[config.mk]
export PLATFORM = asap7
export DESIGN_NAME = seq_mult_ctrl
export DESIGN_NICKNAME = d
export VERILOG_FILES = /design/src/rtl/seq_mult_ctrl.sv
export SDC_FILE = /design/constraint.sdc
export NUM_CORES = 1
export LEC_CHECK = 0
export ABC_AREA = 0
export BUFFER_PORTS_ARGS = -buffer_cell BUFx2_ASAP7_75t_R
export CAP_MARGIN = 40
export CORE_MARGIN = 1
export CORE_UTILIZATION = 53
export CORNER = TC
export CTS_CLUSTER_DIAMETER = 40
export DETAILED_ROUTE_END_ITERATION = 12
export GPL_TIMING_DRIVEN = 0
export PLACE_DENSITY = 0.78
export SYNTH_ARGS = -nofsm -noshare
export SYNTH_HDL_FRONTEND = slang
export SYNTH_SLANG_ARGS = --single-unit
[constraint.sdc]
# times in ps, capacitances in fF
create_clock -name clk_i -period 270 [get_ports clk_i]
set_input_delay 13.5 -clock clk_i [delete_from_list [all_inputs] [get_ports clk_i]]
set_output_delay 13.5 -clock clk_i [all_outputs]
set_load 0.5 [all_outputs]
[src/rtl/seq_mult_ctrl.sv]
// Sequencing controller for an 8x8 unsigned shift-add multiplier.
// One shared 8-bit adder is reused per iteration; operands and product use valid/ready handshakes.

module adder_8bit (
  input  logic [7:0] M_i,
  input  logic [7:0] N_i,
  output logic [8:0] result_o
);
  assign result_o = {1'b0, M_i} + {1'b0, N_i};
endmodule

module seq_mult_ctrl #(
  parameter logic ZERO_SKIP = 1'b1,
  parameter logic CLEAR_OUT = 1'b1
) (
  input  logic        clk_i,
  input  logic        rst_i,
  input  logic        in_valid_i,
  output logic        in_ready_o,
  input  logic [7:0]  multiplicand_i,
  input  logic [7:0]  multiplier_i,
  output logic        out_valid_o,
  input  logic        out_ready_i,
  output logic [15:0] product_o,
  output logic        busy_o
);

  typedef enum logic [1:0] {
    ST_IDLE = 2'd0,
    ST_CALC = 2'd1,
    ST_DONE = 2'd2
  } state_t;

  state_t      state_r;
  logic [7:0]  m_r;
  logic [7:0]  a_r;
  logic [7:0]  q_r;
  logic [3:0]  cnt_r;
  logic        in_ready_r;
  logic        out_valid_r;
  logic        busy_r;
  logic [15:0] product_r;

  logic [7:0]  addend_s;
  logic [8:0]  sum_s;
  logic [15:0] shifted_s;
  logic        zero_op_s;
  logic        last_iter_s;

  // Adder operands and the next shifted {A,Q} for the current iteration
  always_comb begin
    addend_s    = q_r[0] ? m_r : 8'h00;
    shifted_s   = {sum_s, q_r[7:1]};
    zero_op_s   = (multiplicand_i == 8'h00) || (multiplier_i == 8'h00);
    last_iter_s = (cnt_r == 4'd7);
  end

  adder_8bit u_adder (
    .M_i      (a_r),
    .N_i      (addend_s),
    .result_o (sum_s)
  );

  // Controller FSM with registered handshake, busy and product outputs
  always_ff @(posedge clk_i or posedge rst_i) begin
    if (rst_i) begin
      state_r     <= ST_IDLE;
      m_r         <= 8'h00;
      a_r         <= 8'h00;
      q_r         <= 8'h00;
      cnt_r       <= 4'd0;
      in_ready_r  <= 1'b1;
      out_valid_r <= 1'b0;
      busy_r      <= 1'b0;
      product_r   <= 16'h0000;
    end else begin
      case (state_r)
        ST_IDLE: begin
          if (in_valid_i) begin
            m_r        <= multiplicand_i;
            a_r        <= 8'h00;
            cnt_r      <= 4'd0;
            in_ready_r <= 1'b0;
            if (ZERO_SKIP && zero_op_s) begin
              q_r         <= 8'h00;
              out_valid_r <= 1'b1;
              product_r   <= 16'h0000;
              state_r     <= ST_DONE;
            end else begin
              q_r       <= multiplier_i;
              busy_r    <= 1'b1;
              product_r <= CLEAR_OUT ? 16'h0000 : {8'h00, multiplier_i};
              state_r   <= ST_CALC;
            end
          end
        end
        ST_CALC: begin
          a_r <= shifted_s[15:8];
          q_r <= shifted_s[7:0];
          // cnt stays inside 0..7: the final iteration wraps it back to zero
          if (last_iter_s) begin
            cnt_r       <= 4'd0;
            busy_r      <= 1'b0;
            out_valid_r <= 1'b1;
            product_r   <= shifted_s;
            state_r     <= ST_DONE;
          end else begin
            cnt_r     <= cnt_r + 4'd1;
            product_r <= CLEAR_OUT ? 16'h0000 : shifted_s;
          end
        end
        ST_DONE: begin
          if (out_ready_i) begin
            out_valid_r <= 1'b0;
            in_ready_r  <= 1'b1;
            product_r   <= CLEAR_OUT ? 16'h0000 : {a_r, q_r};
            state_r     <= ST_IDLE;
          end
        end
        default: begin
          state_r     <= ST_IDLE;
          in_ready_r  <= 1'b1;
          out_valid_r <= 1'b0;
          busy_r      <= 1'b0;
          product_r   <= 16'h0000;
        end
      endcase
    end
  end

  assign in_ready_o  = in_ready_r;
  assign out_valid_o = out_valid_r;
  assign busy_o      = busy_r;
  assign product_o   = product_r;

endmodule
==> out/qor.yml, run 1 <==
pwr:
  power_switching_share_pct: 40.41
  pwr-share-seq_pct: 29.1
  power-per-cell-area_mw_per_mm2: 22610
  p_leak_nw: 35.83
  power_frac_clock_pct: 9.3
  p_int_w: 0.0007024
  p_comb_share_pct: 61.6
  power.switching_w: 0.0004764
  ir_drop_mv: 5.376
  finalPower_w: 0.001179
logic_synthesis:
  synth-seq-area-share_pct: 45.73
  synth_area_leaders: "DFFASRHQNx1, AO32x1, OA21x2"
  synth_top_area_share_pct: 45.73
  async_reset_ff_share_pct: 100.0
  synth_commonest_cells: "DFFASRHQNx1, INVx1, OA21x2, AO32x1, NAND2x1"
  ys.flop_type: "DFFASRHQNx1"
  yosys.area.top_type: "DFFASRHQNx1"
  synth_cells: 270
  yosys.cell_types.count: 39
  ys_ff_latch: 49
  yosysWarnings: 1
  syn_area_um2: 40.62
  syn_area_per_cell_um2: 0.1504
  synthMostInstantiatedCell: "DFFASRHQNx1"
floorplan:
  io_pins: 39
  die_x_um: 10.75
  core_um2: 75.12
  start_util_pct: 54.08
  fp-row-count: 32
  dieArea_um2: 115.6
  die_h_um: 10.75
setup_path:
  path_max_fanout: 6
  start_kind: "register"
  cp_top_family: "compound AO/OA/AOI/OAI gates"
  endpoint_kind: "register"
  cp_common_cell: "OAI22x1"
  crit_buf_inv: 2
  crit_type: "register to register"
  worstPathArrival_ps: 329
  worst_ep_required_time_ps: 311
  path_cells: "BUFx6f, BUFx12f, OA21x2, OR4x1, OAI22x1, AO22x2, XOR2x2, OAI22x1"
  crit_path_top_delay_cell: "DFFASRHQNx1"
  cpPeakStageDelay_ps: 70
clock_network:
  clkTransAtPathRegs_ps: 44
  cts_tree: "built"
  cts_max_level: 2
  clk-insertion-delay-late_ps: 58
  clock_path_buffers: 2
  root_buffer: "BUFx2"
  cts_buffers: 5
  cts.sinks: 49
timing:
  min_period_over_period_pct: 106.4
  tightest_slew_ps: 67.09
  fmax_mhz: 3482
  hold_viol_final: 0
  slew_violations: 0
  setup_viol: 9
  timing.hold.ws_ps: 4.400
  rsz0062_at_grt: "yes"
  finalCriticalPeriod_ps: 287.2
  slew_headroom_pct: 79.03
  fin_skew_ps: 6.338
  fin_ws_ps: -17.21
finish:
  drive_gt1_share_pct: 42.65
  post-route-util_pct: 69.41
  synthToLayoutAreaGrowth_pct: 28.36
  nets: 427
  diodes: 0
route:
  m2Wirelength_um: 268
  avgRoutedWirePerCell_um: 1.695
  first_iter_violations: 94
  via_per_inst: 6.464
  drc: 0
  ant_nets: 0
  num_vias: 3051
  wl_m4_um: 99
  drt-total-wl_um: 800
  drt_pass1_iterations: 4
  dr_wl_m3_um: 395
place:
  hpwl_um: 587.6
  place_congestion: 0.5665
  io_buffers: 38
run_status:
  status: "complete, but fails checks"
  violations: "negative setup slack"
global_routing:
  grt_start_max_net_pins: 33
  grt_pass1_wl_mm: 1.296
  grt_usage_pct: 8.815
  grt_pass1_vias: 2788
  gr-total-overflow: 0
worst_hold_path:
  min_path_type: "primary input to register"
job:
  maxCapViolCount: 0
timing repair:
action / in CTS / in global routing
gates resized for setup: 4 / 5
endpoints found under the setup margin: 22 / 21
hold buffers: 35 / 1
endpoints found under the hold margin: 35 / 1
pin swaps: 2 / 5
setup buffers: 3 / 4
gates cloned: 0 / 1
metal layers:
metal  part of all wire (%)  track usage [%]  vias to the layer above
M1                        -                -                     1169
M2                       34            20.29                     1625
M3                       49            18.07                      220
M4                       12            2.296                       37
M5                      4.4            2.460                        0
M6                        0                0                        0
M7                        0                0                        -
flip-flops by register name, indices dropped and copies added, names as in the netlist:
register,cells
cnt_r,4
state_r,2
product_o,16
q_r,8
a_r,8
out_valid_o,1
busy_o,1
m_r,8
in_ready_o,1
cell families (layout without fill, tap and decap cells):
group | count (synthesis) | after routing | share of synthesized area (%)
flip-flops | 49 | 49 | 45.73
adder cells (fa/ha/maj) | 3 | 3 | 0.9691
other | 1 | 49 | 0.1077
AND/OR/NAND/NOR | 64 | 64 | 14.72
buffers and inverters | 59 | 149 | 8.830
XOR/XNOR | 12 | 12 | 4.810
AO/OA/AOI/OAI | 82 | 82 | 24.84
power by group through the flow:
stage                     Clock (W)  Sequential, W  Combinational (W)
final                      0.000110       0.000343           0.000726
after global routing       0.000117       0.000348           0.000758
after CTS                  0.000111       0.000343           0.000704
after detailed placement          0       0.000355           0.000674
after global placement            0       0.000354           0.000667
after floorplan                   0       0.000348           0.000595
cells in the final DEF, fill, tap and decap left out, types with 3 or more instances in the layout:
master       instances
AND2x2               6
AND3x1               4
AO21x1              12
AO222x2              7
AO32x1              17
BUFx2               86
BUFx3               10
BUFx4f               3
BUFx6f               4
DFFASRHQNx1         49
INVx1               39
MAJx2                3
NAND2x1             11
NOR2x1              11
OA21x2              19
OAI21x1              5
OAI22x1             10
OR2x2                9
OR3x1                9
OR4x1                4
OR5x1                3
TIEHIx1             49
XNOR2x2              8
layout make-up:
class,instances,area (µm²)
Clock buffer,7,0.6415
Sequential cell,49,18.57
Tie cell,49,2.143
Inverter,42,1.895
Clock inverter,1,0.1166
Multi-Input combinational cell,161,18.68
Timing Repair Buffer,83,6.503
Fill cell,393,22.98
Buffer,16,1.720
Tap cell,64,1.866
metrics by stage:
stage               cell area, µm²  std cells  setup WS (ps)  TNS [ps]
finish                       52.14        472         -17.21    -105.9
global route                 52.14        472         -25.76    -185.6
CTS                          51.42        466         -21.33    -138.8
detailed placement           47.72        421         -23.42    -282.4
global placement             47.39        420         -19.99    -246.7
floorplan                    42.75        318         -7.525    -22.46
tightest hold or removal path: cells and delay by family:
kind / cells / cell delay (ps)
AOI/OAI and AO/OA: 1 / 22
buffers and inverters: 3 / 50
final timing paths:
check / from / end / slack [ps] / depth (start not counted)
worst min register to register: product_o[15]$_DFFE_PP0P_ / product_o[15]$_DFFE_PP0P_ / 56 / 1
worst min-delay path: multiplicand_i[7] / m_r[7]$_DFFE_PP0P_ / 4 / 4
worst max register to register: q_r[0]$_DFFE_PP0P_ / product_o[13]$_DFFE_PP0P_ / -17 / 8
worst max-delay path: q_r[0]$_DFFE_PP0P_ / product_o[13]$_DFFE_PP0P_ / -17 / 8
min in group asynchronous: rst_i / m_r[5]$_DFFE_PP0P_ / 8 / 5
max in group asynchronous: rst_i / in_ready_o$_DFFE_PP1P_ / 186 / 6
(Power assumes the default switching activity.)
==> run 2: changes to the inputs <==
--- a/config.mk
+++ b/config.mk
@@ -5,7 +5,7 @@
 export SDC_FILE = /design/constraint.sdc
 export NUM_CORES = 1
 export LEC_CHECK = 0
-export ABC_AREA = 0
+export ABC_AREA = 1
 export BUFFER_PORTS_ARGS = -buffer_cell BUFx2_ASAP7_75t_R
 export CAP_MARGIN = 40
 export CORE_MARGIN = 1
==> run 2 against run 1 <==
Net effect: the run still ends with negative setup slack unresolved; clock power increased by 4%; clock skew rose by 2.2 ps; combinational power is 13% lower; routed wire length up 4.1%.
==> out/qor.yml, run 2 <==
logic_synthesis:
  async_reset_ff_share_pct: 100.0  # unchanged
  synthMostInstantiatedCell: "INVx1"
  synth_commonest_cells: "INVx1, DFFASRHQNx1, NOR2x1, AO21x1"
  yosysWarnings: 1  # unchanged
  ys.flop_type: "DFFASRHQNx1"
  ys_ff_latch: 49  # unchanged
  syn_area_per_cell_um2: 0.1364  # -9.3%
  synth_top_area_share_pct: 44.80  # -0.93 points
  synth_cells: 304  # +13%
  syn_area_um2: 41.47  # +2.1%
  synth-seq-area-share_pct: 44.80  # -0.93 points
  yosys.cell_types.count: 28  # -28%
  yosys.area.top_type: "DFFASRHQNx1"
  synth_area_leaders: "DFFASRHQNx1, OAI21x1, INVx1"
run_status:
  status: "complete, but fails checks"
  violations: "negative setup slack"
setup_path:
  cpPeakStageDelay_ps: 68  # about the same
  path_max_fanout: 8  # +2
  regToRegStartpoint: "q_r[0]$_DFFE_PP0P_"
  start_kind: "register"
  cp_top_family: "simple AND/OR/NAND/NOR gates"
  worstPathArrival_ps: 325  # -3 ps
  worst_ep_required_time_ps: 310  # about the same
  crit_path_top_delay_cell: "DFFASRHQNx1"
  crit_type: "register to register"
  setup.worst_path.start: "q_r[0]$_DFFE_PP0P_"
  reg2reg_depth: 10  # +2
  endpoint_kind: "register"
  crit_buf_inv: 2  # unchanged
  regToRegSetupSlack_ps: -15  # +2 ps
  path_cells: "BUFx6f, BUFx12f, NOR2x1, NAND2x1, NAND3x1, AOI21x1, AOI21x1, OR2x2, NAND2x2, OAI21x1"
  r2r-end: "product_o[12]$_DFFE_PP0P_"
  cp_common_cell: "AOI21x1"
finish:
  diodes: 0  # unchanged
  register_area_um2: 18.57  # unchanged
  synthToLayoutAreaGrowth_pct: 32.91
  largest_reg_flops: 16  # unchanged
  drive_gt1_share_pct: 35.34  # -7.3 points
  n_fill_cell: 412  # +4.8%
  final_cell_area_um2: 55.11  # +5.7%
  multi_input_area_um2: 20.02  # +7.2%
  nets: 483  # +13%
  mostFrequentLayoutCells: "BUFx2, INVx1, DFFASRHQNx1, TIEHIx1, NOR2x1"
  final_common_cell: "BUFx2"
global_routing:
  grt_start_max_net_pins: 33  # unchanged
  grt_usage_pct: 8.671  # -0.14 points
  gr-total-overflow: 0  # unchanged
  grt_pass1_wl_mm: 1.345  # +3.8%
  grt_pass1_vias: 2959  # +6.1%
route:
  drc: 0  # unchanged
  drt_pass1_iterations: 3  # -1
  num_vias: 3213  # +5.3%
  m2Wirelength_um: 315  # +18%
  ant_nets: 0  # unchanged
  via_per_inst: 6.085  # -5.9%
  first_iter_violations: 69  # -27%
  drt-total-wl_um: 833  # +4.1%
  avgRoutedWirePerCell_um: 1.578  # -6.9%
  dr_wl_m3_um: 409  # +3.5%
  wl_m4_um: 80  # -19%
floorplan:
  core_um2: 76.05  # +1.2%
  fp-row-count: 32  # unchanged
  die_h_um: 10.85  # +0.85%
  die_x_um: 10.85  # +0.85%
  io_pins: 39  # unchanged
  dieArea_um2: 117.6  # +1.7%
  start_util_pct: 54.53  # +0.45 points
pwr:
  finalPower_w: 0.001070  # -9.2%
  p_leak_nw: 39.89  # +11%
  power-per-cell-area_mw_per_mm2: 19410  # -14%
  ir_drop_mv: 5.688  # +5.8%
timing:
  tightest_slew_ps: 107.8  # +40.72 ps
  timing.hold.ws_ps: 2.911  # -1.489 ps
  slew_headroom_pct: 66.31  # -13 points
  rsz0062_at_grt: "yes"
  min_period_over_period_pct: 105.7  # -0.67 points
  slew_violations: 0  # unchanged
  tns_ps: -138.6  # -32.65 ps
  hold_viol_final: 0  # unchanged
  finalCriticalPeriod_ps: 285.4  # -1.820 ps
  setup_viol: 13  # +4
  fmax_mhz: 3504  # +0.64%
  fin_skew_ps: 8.558  # +2.220 ps
  fin_ws_ps: -15.39  # +1.820 ps
clock_network:
  root_buffer: "BUFx2"
  cts_max_level: 2  # unchanged
  clk-insertion-delay-late_ps: 61  # +4 ps
  clkTransAtPathRegs_ps: 46  # +2 ps
  cts_tree: "built"
  clock_path_buffers: 2  # unchanged
  cts.sinks: 49  # unchanged
  cts_buffers: 5  # unchanged
place:
  place_congestion: 0.5858  # +3.4%
  io_buffers: 38  # unchanged
  hpwl_um: 587.1  # about the same
  place_ws_ps: -31.65  # -8.235 ps
  placed_cell_area_um2: 48.54  # +1.7%
worst_hold_path:
  min_path_type: "primary input to register"
  hold_start: "multiplicand_i[3]"
  hold_end: "m_r[3]$_DFFE_PP0P_"
  whs_path_depth: 4  # unchanged
job:
  maxCapViolCount: 0  # unchanged
[run 2: area by class of cell]
cell class	count	share of cell area, %
multi-input combinational	187	36.32
sequential	49	33.70
timing repair buffer	104	14.81
inverter	60	5.000
tie	49	3.889
tap	64	3.386
buffer	7	1.481
clock buffer	6	1.032
clock inverter	2	0.3704
[run 2: metrics by stage]
stage	cells	utilization (%)
final	528	72.47
after global routing	528	72.47
after CTS	514	70.25
after detailed placement	455	63.82
after global placement	454	63.38
after floorplan	352	-
[run 2: timing repair]
item | CTS | global route
hold buffers | 44 | 2
pin swaps | 7 | 17
resized for setup | 7 | 11
endpoints found under the hold margin | 33 | 2
setup buffers | 7 | 12
endpoints found under the setup margin | 16 | 19
[run 2: worst max path at each step]
stage                                     end  slack (ps)  cells after the start
finish              product_o[12]$_DFFE_PP0P_         -15                     10
global route               a_r[6]$_DFFE_PP0P_         -24                     10
CTS                 product_o[14]$_DFFE_PP0P_         -20                     10
detailed placement  product_o[14]$_DFFE_PP0P_         -32                      9
global placement    product_o[14]$_DFFE_PP0P_         -31                      9
floorplan           product_o[13]$_DFFE_PP0P_         -17                      9
[run 2: routing by layer]
metal | GRT usage, % | vias to the layer above | share of wire, %
M3 | 17.18 | 174 | 49
M1 | - | 1259 | -
M2 | 20.16 | 1759 | 38
M6 | 0 | 0 | 0
M5 | 2.778 | 0 | 3.4
M7 | 0 | - | 0
M4 | 2.374 | 21 | 9.6
[run 2: where the power goes]
| group | internal (W) | switching (W) |
|---|---|---|
| clock | 0.0000391 | 0.0000752 |
| combinational | 0.000284 | 0.000344 |
| sequential | 0.000265 | 0.0000629 |
[run 2: logic make-up (layout without fill, tap and decap cells)]
family          count (synthesis)  after routing  share of synthesized area, %
xor+xnor                        6              6                         2.321
other cells                     1             49                        0.1055
compound gates                 90             90                         23.49
simple gates                   91             91                         21.06
buf+inv                        67            179                         8.228
flops                          49             49                         44.80
[run 2: worst register-to-register path: cells and delay by family (launching register included)]
family | cells | stage delay [ps]
AO/OA/AOI/OAI | 3 | 58
buffers and inverters | 2 | 45
flip-flops | 1 | 68
AND/OR/NAND/NOR | 5 | 95
==> run 3: changes to the inputs <==
--- a/config.mk
+++ b/config.mk
@@ -15,6 +15,7 @@
 export DETAILED_ROUTE_END_ITERATION = 12
 export GPL_TIMING_DRIVEN = 0
 export PLACE_DENSITY = 0.78
+export SKIP_LAST_GASP = 1
 export SYNTH_ARGS = -nofsm -noshare
 export SYNTH_HDL_FRONTEND = slang
 export SYNTH_SLANG_ARGS = --single-unit
==> run 3 against run 2 <==
Net effect: non-clock buffer count up 1; largest cell class unchanged; combinational power about the same; highest routed layer unchanged; the flow still finishes with violations (negative setup slack); largest power group unchanged; cell count up 0.19%; routed wire length down 0.60%.
==> out/qor.yml, run 3 (same netlist as run 2, synthesis figures left out) <==
clock_network:
  root_buffer: "BUFx2"
  cts.sinks: 49  # unchanged
  cts_buffers: 5  # unchanged
  clock_path_buffers: 2  # unchanged
  clkTransAtPathRegs_ps: 47  # about the same
  cts_tree: "built"
  clk-insertion-delay-late_ps: 62  # about the same
  cts_max_level: 2  # unchanged
setup_path:
  setup.worst_path.start: "q_r[0]$_DFFE_PP0P_"
  cpPeakStageDelay_ps: 69  # about the same
  worstPathArrival_ps: 327  # +2 ps
  endpoint_kind: "register"
  crit_type: "register to register"
  path_cells: "BUFx6f, BUFx12f, NOR2x1, NAND2x1, NAND3x1, AOI21x1, AOI21x1, OR2x2, NAND2x2, OAI21x1"
  regToRegStartpoint: "q_r[0]$_DFFE_PP0P_"
  worst_ep_required_time_ps: 309  # about the same
  path_max_fanout: 8  # unchanged
  start_kind: "register"
  cp_common_cell: "AOI21x1"
  crit_path_top_delay_cell: "DFFASRHQNx1"
run_status:
  status: "complete, but fails checks"
  violations: "negative setup slack"
global_routing:
  grt_usage_pct: 8.671  # unchanged
  grt_start_max_net_pins: 33  # unchanged
  gr-total-overflow: 0  # unchanged
  grt_pass1_vias: 2956  # -0.10%
  grt_pass1_wl_mm: 1.345  # unchanged
timing:
  fmax_mhz: 3476  # -0.80%
  min_period_over_period_pct: 106.5  # +0.85 points
  slew_headroom_pct: 66.51  # +0.20 points
  tightest_slew_ps: 107.2  # -0.6376 ps
  slew_violations: 0  # unchanged
  tns_ps: -135.9  # +2.712 ps
  rsz0062_at_grt: "yes"
  setup_viol: 13  # unchanged
  finalCriticalPeriod_ps: 287.7  # +2.292 ps
  hold_viol_final: 0  # unchanged
  fin_ws_ps: -17.68  # -2.292 ps
  fin_skew_ps: 8.238  # -0.3192 ps
  timing.hold.ws_ps: 2.802  # -0.1092 ps
place:
  place_ws_ps: -31.65  # unchanged
  io_buffers: 38  # unchanged
  place_congestion: 0.5858  # unchanged
  place_inst: 455  # unchanged
  hpwl_um: 587.1  # unchanged
route:
  via_per_inst: 6.096  # +0.18%
  drt-total-wl_um: 828  # -0.60%
  ant_nets: 0  # unchanged
  avgRoutedWirePerCell_um: 1.565  # -0.79%
  drc: 0  # unchanged
  drt_pass1_iterations: 3  # unchanged
  first_iter_violations: 80  # +16%
  num_vias: 3225  # +0.37%
floorplan:
  dieArea_um2: 117.6  # unchanged
  die_h_um: 10.85  # unchanged
  start_util_pct: 54.53  # unchanged
  io_pins: 39  # unchanged
  fp-row-count: 32  # unchanged
  core_um2: 76.05  # unchanged
  die_x_um: 10.85  # unchanged
pwr:
  ir_drop_mv: 5.662  # -0.45%
  power-per-cell-area_mw_per_mm2: 19380  # -0.18%
  p_leak_nw: 40.08  # +0.49%
finish:
  mostFrequentLayoutCells: "BUFx2, INVx1, DFFASRHQNx1, TIEHIx1, NOR2x1"
  register_area_um2: 18.57  # unchanged
  synthToLayoutAreaGrowth_pct: 33.12
  multi_input_area_um2: 20.02  # unchanged
  largest_reg_flops: 16  # unchanged
  nets: 484  # +0.21%
  final_common_cell: "BUFx2"
  drive_gt1_share_pct: 35.48  # +0.14 points
  post-route-util_pct: 72.58  # +0.12 points
  diodes: 0  # unchanged
  final_cells: 529  # +0.19%
  n_fill_cell: 411  # -0.24%
job:
  maxCapViolCount: 0  # unchanged
worst_hold_path:
  min_path_type: "primary input to asynchronous set/reset pin"
-- run 3: path summary, 6_finish.rpt --
| kind | depth (start not counted) | slack (ps) | endpoint |
|---|---|---|---|
| max | 10 | -18 | product_o[12]$_DFFE_PP0P_ |
| min | 5 | 3 | m_r[0]$_DFFE_PP0P_ |
| max reg2reg | 10 | -18 | product_o[12]$_DFFE_PP0P_ |
| min reg2reg | 1 | 56 | cnt_r[2]$_DFFE_PP0P_ |
| max in group asynchronous | 6 | 193 | in_ready_o$_DFFE_PP1P_ |
| min in group clk_i | 4 | 3 | m_r[3]$_DFFE_PP0P_ |
-- run 3: worst max-delay path, delay by kind of cell, from the launching register on --
| kind | cells | cell delay, ps |
|---|---|---|
| flops | 1 | 69 |
| buf+inv | 2 | 44 |
| simple gates | 5 | 96 |
| compound gates | 3 | 57 |
-- run 3: report_power, final --
part | internal, W | switching [W]
clock network | 0.0000391 | 0.0000753
registers | 0.000265 | 0.0000631
logic | 0.000284 | 0.000343
-- run 3: per-layer routing --
| layer | wire length [µm] | vias to the layer above | GRT usage (%) |
|---|---|---|---|
| M2 | 303 | 1754 | 20.16 |
| M3 | 407 | 189 | 17.18 |
| M6 | 0 | 0 | 0 |
| M5 | 28 | 0 | 2.778 |
| M4 | 89 | 21 | 2.374 |
| M7 | 0 | - | 0 |
| M1 | - | 1261 | - |
-- run 3: cell type report --
| class | instances | area share [%] |
|---|---|---|
| repair buffers | 105 | 14.95 |
| clock inverters | 2 | 0.3698 |
| multi-input cells | 187 | 36.27 |
| plain buffers | 7 | 1.479 |
| flip-flops and latches | 49 | 33.65 |
| inverters | 60 | 4.992 |
| clock buffers | 6 | 1.030 |
| tie cells | 49 | 3.883 |
| well taps | 64 | 3.381 |
-- run 3: through the flow --
step / total power [W] / area [µm²]
final: 0.001070 / 55.20
after global routing: 0.001110 / 55.20
after CTS: 0.001014 / 53.36
after detailed placement: 0.0008535 / 48.54
after global placement: 0.0008454 / 48.20
after floorplan: 0.0007858 / 43.57
-- run 3: repair_timing --
action | in CTS | in global routing
hold buffers | 44 | 2
endpoints found under the hold margin | 33 | 2
setup buffers | 7 | 13
gates resized for setup | 6 | 12
endpoints found under the setup margin | 16 | 19
pin swaps | 7 | 17
cloned | 0 | 0
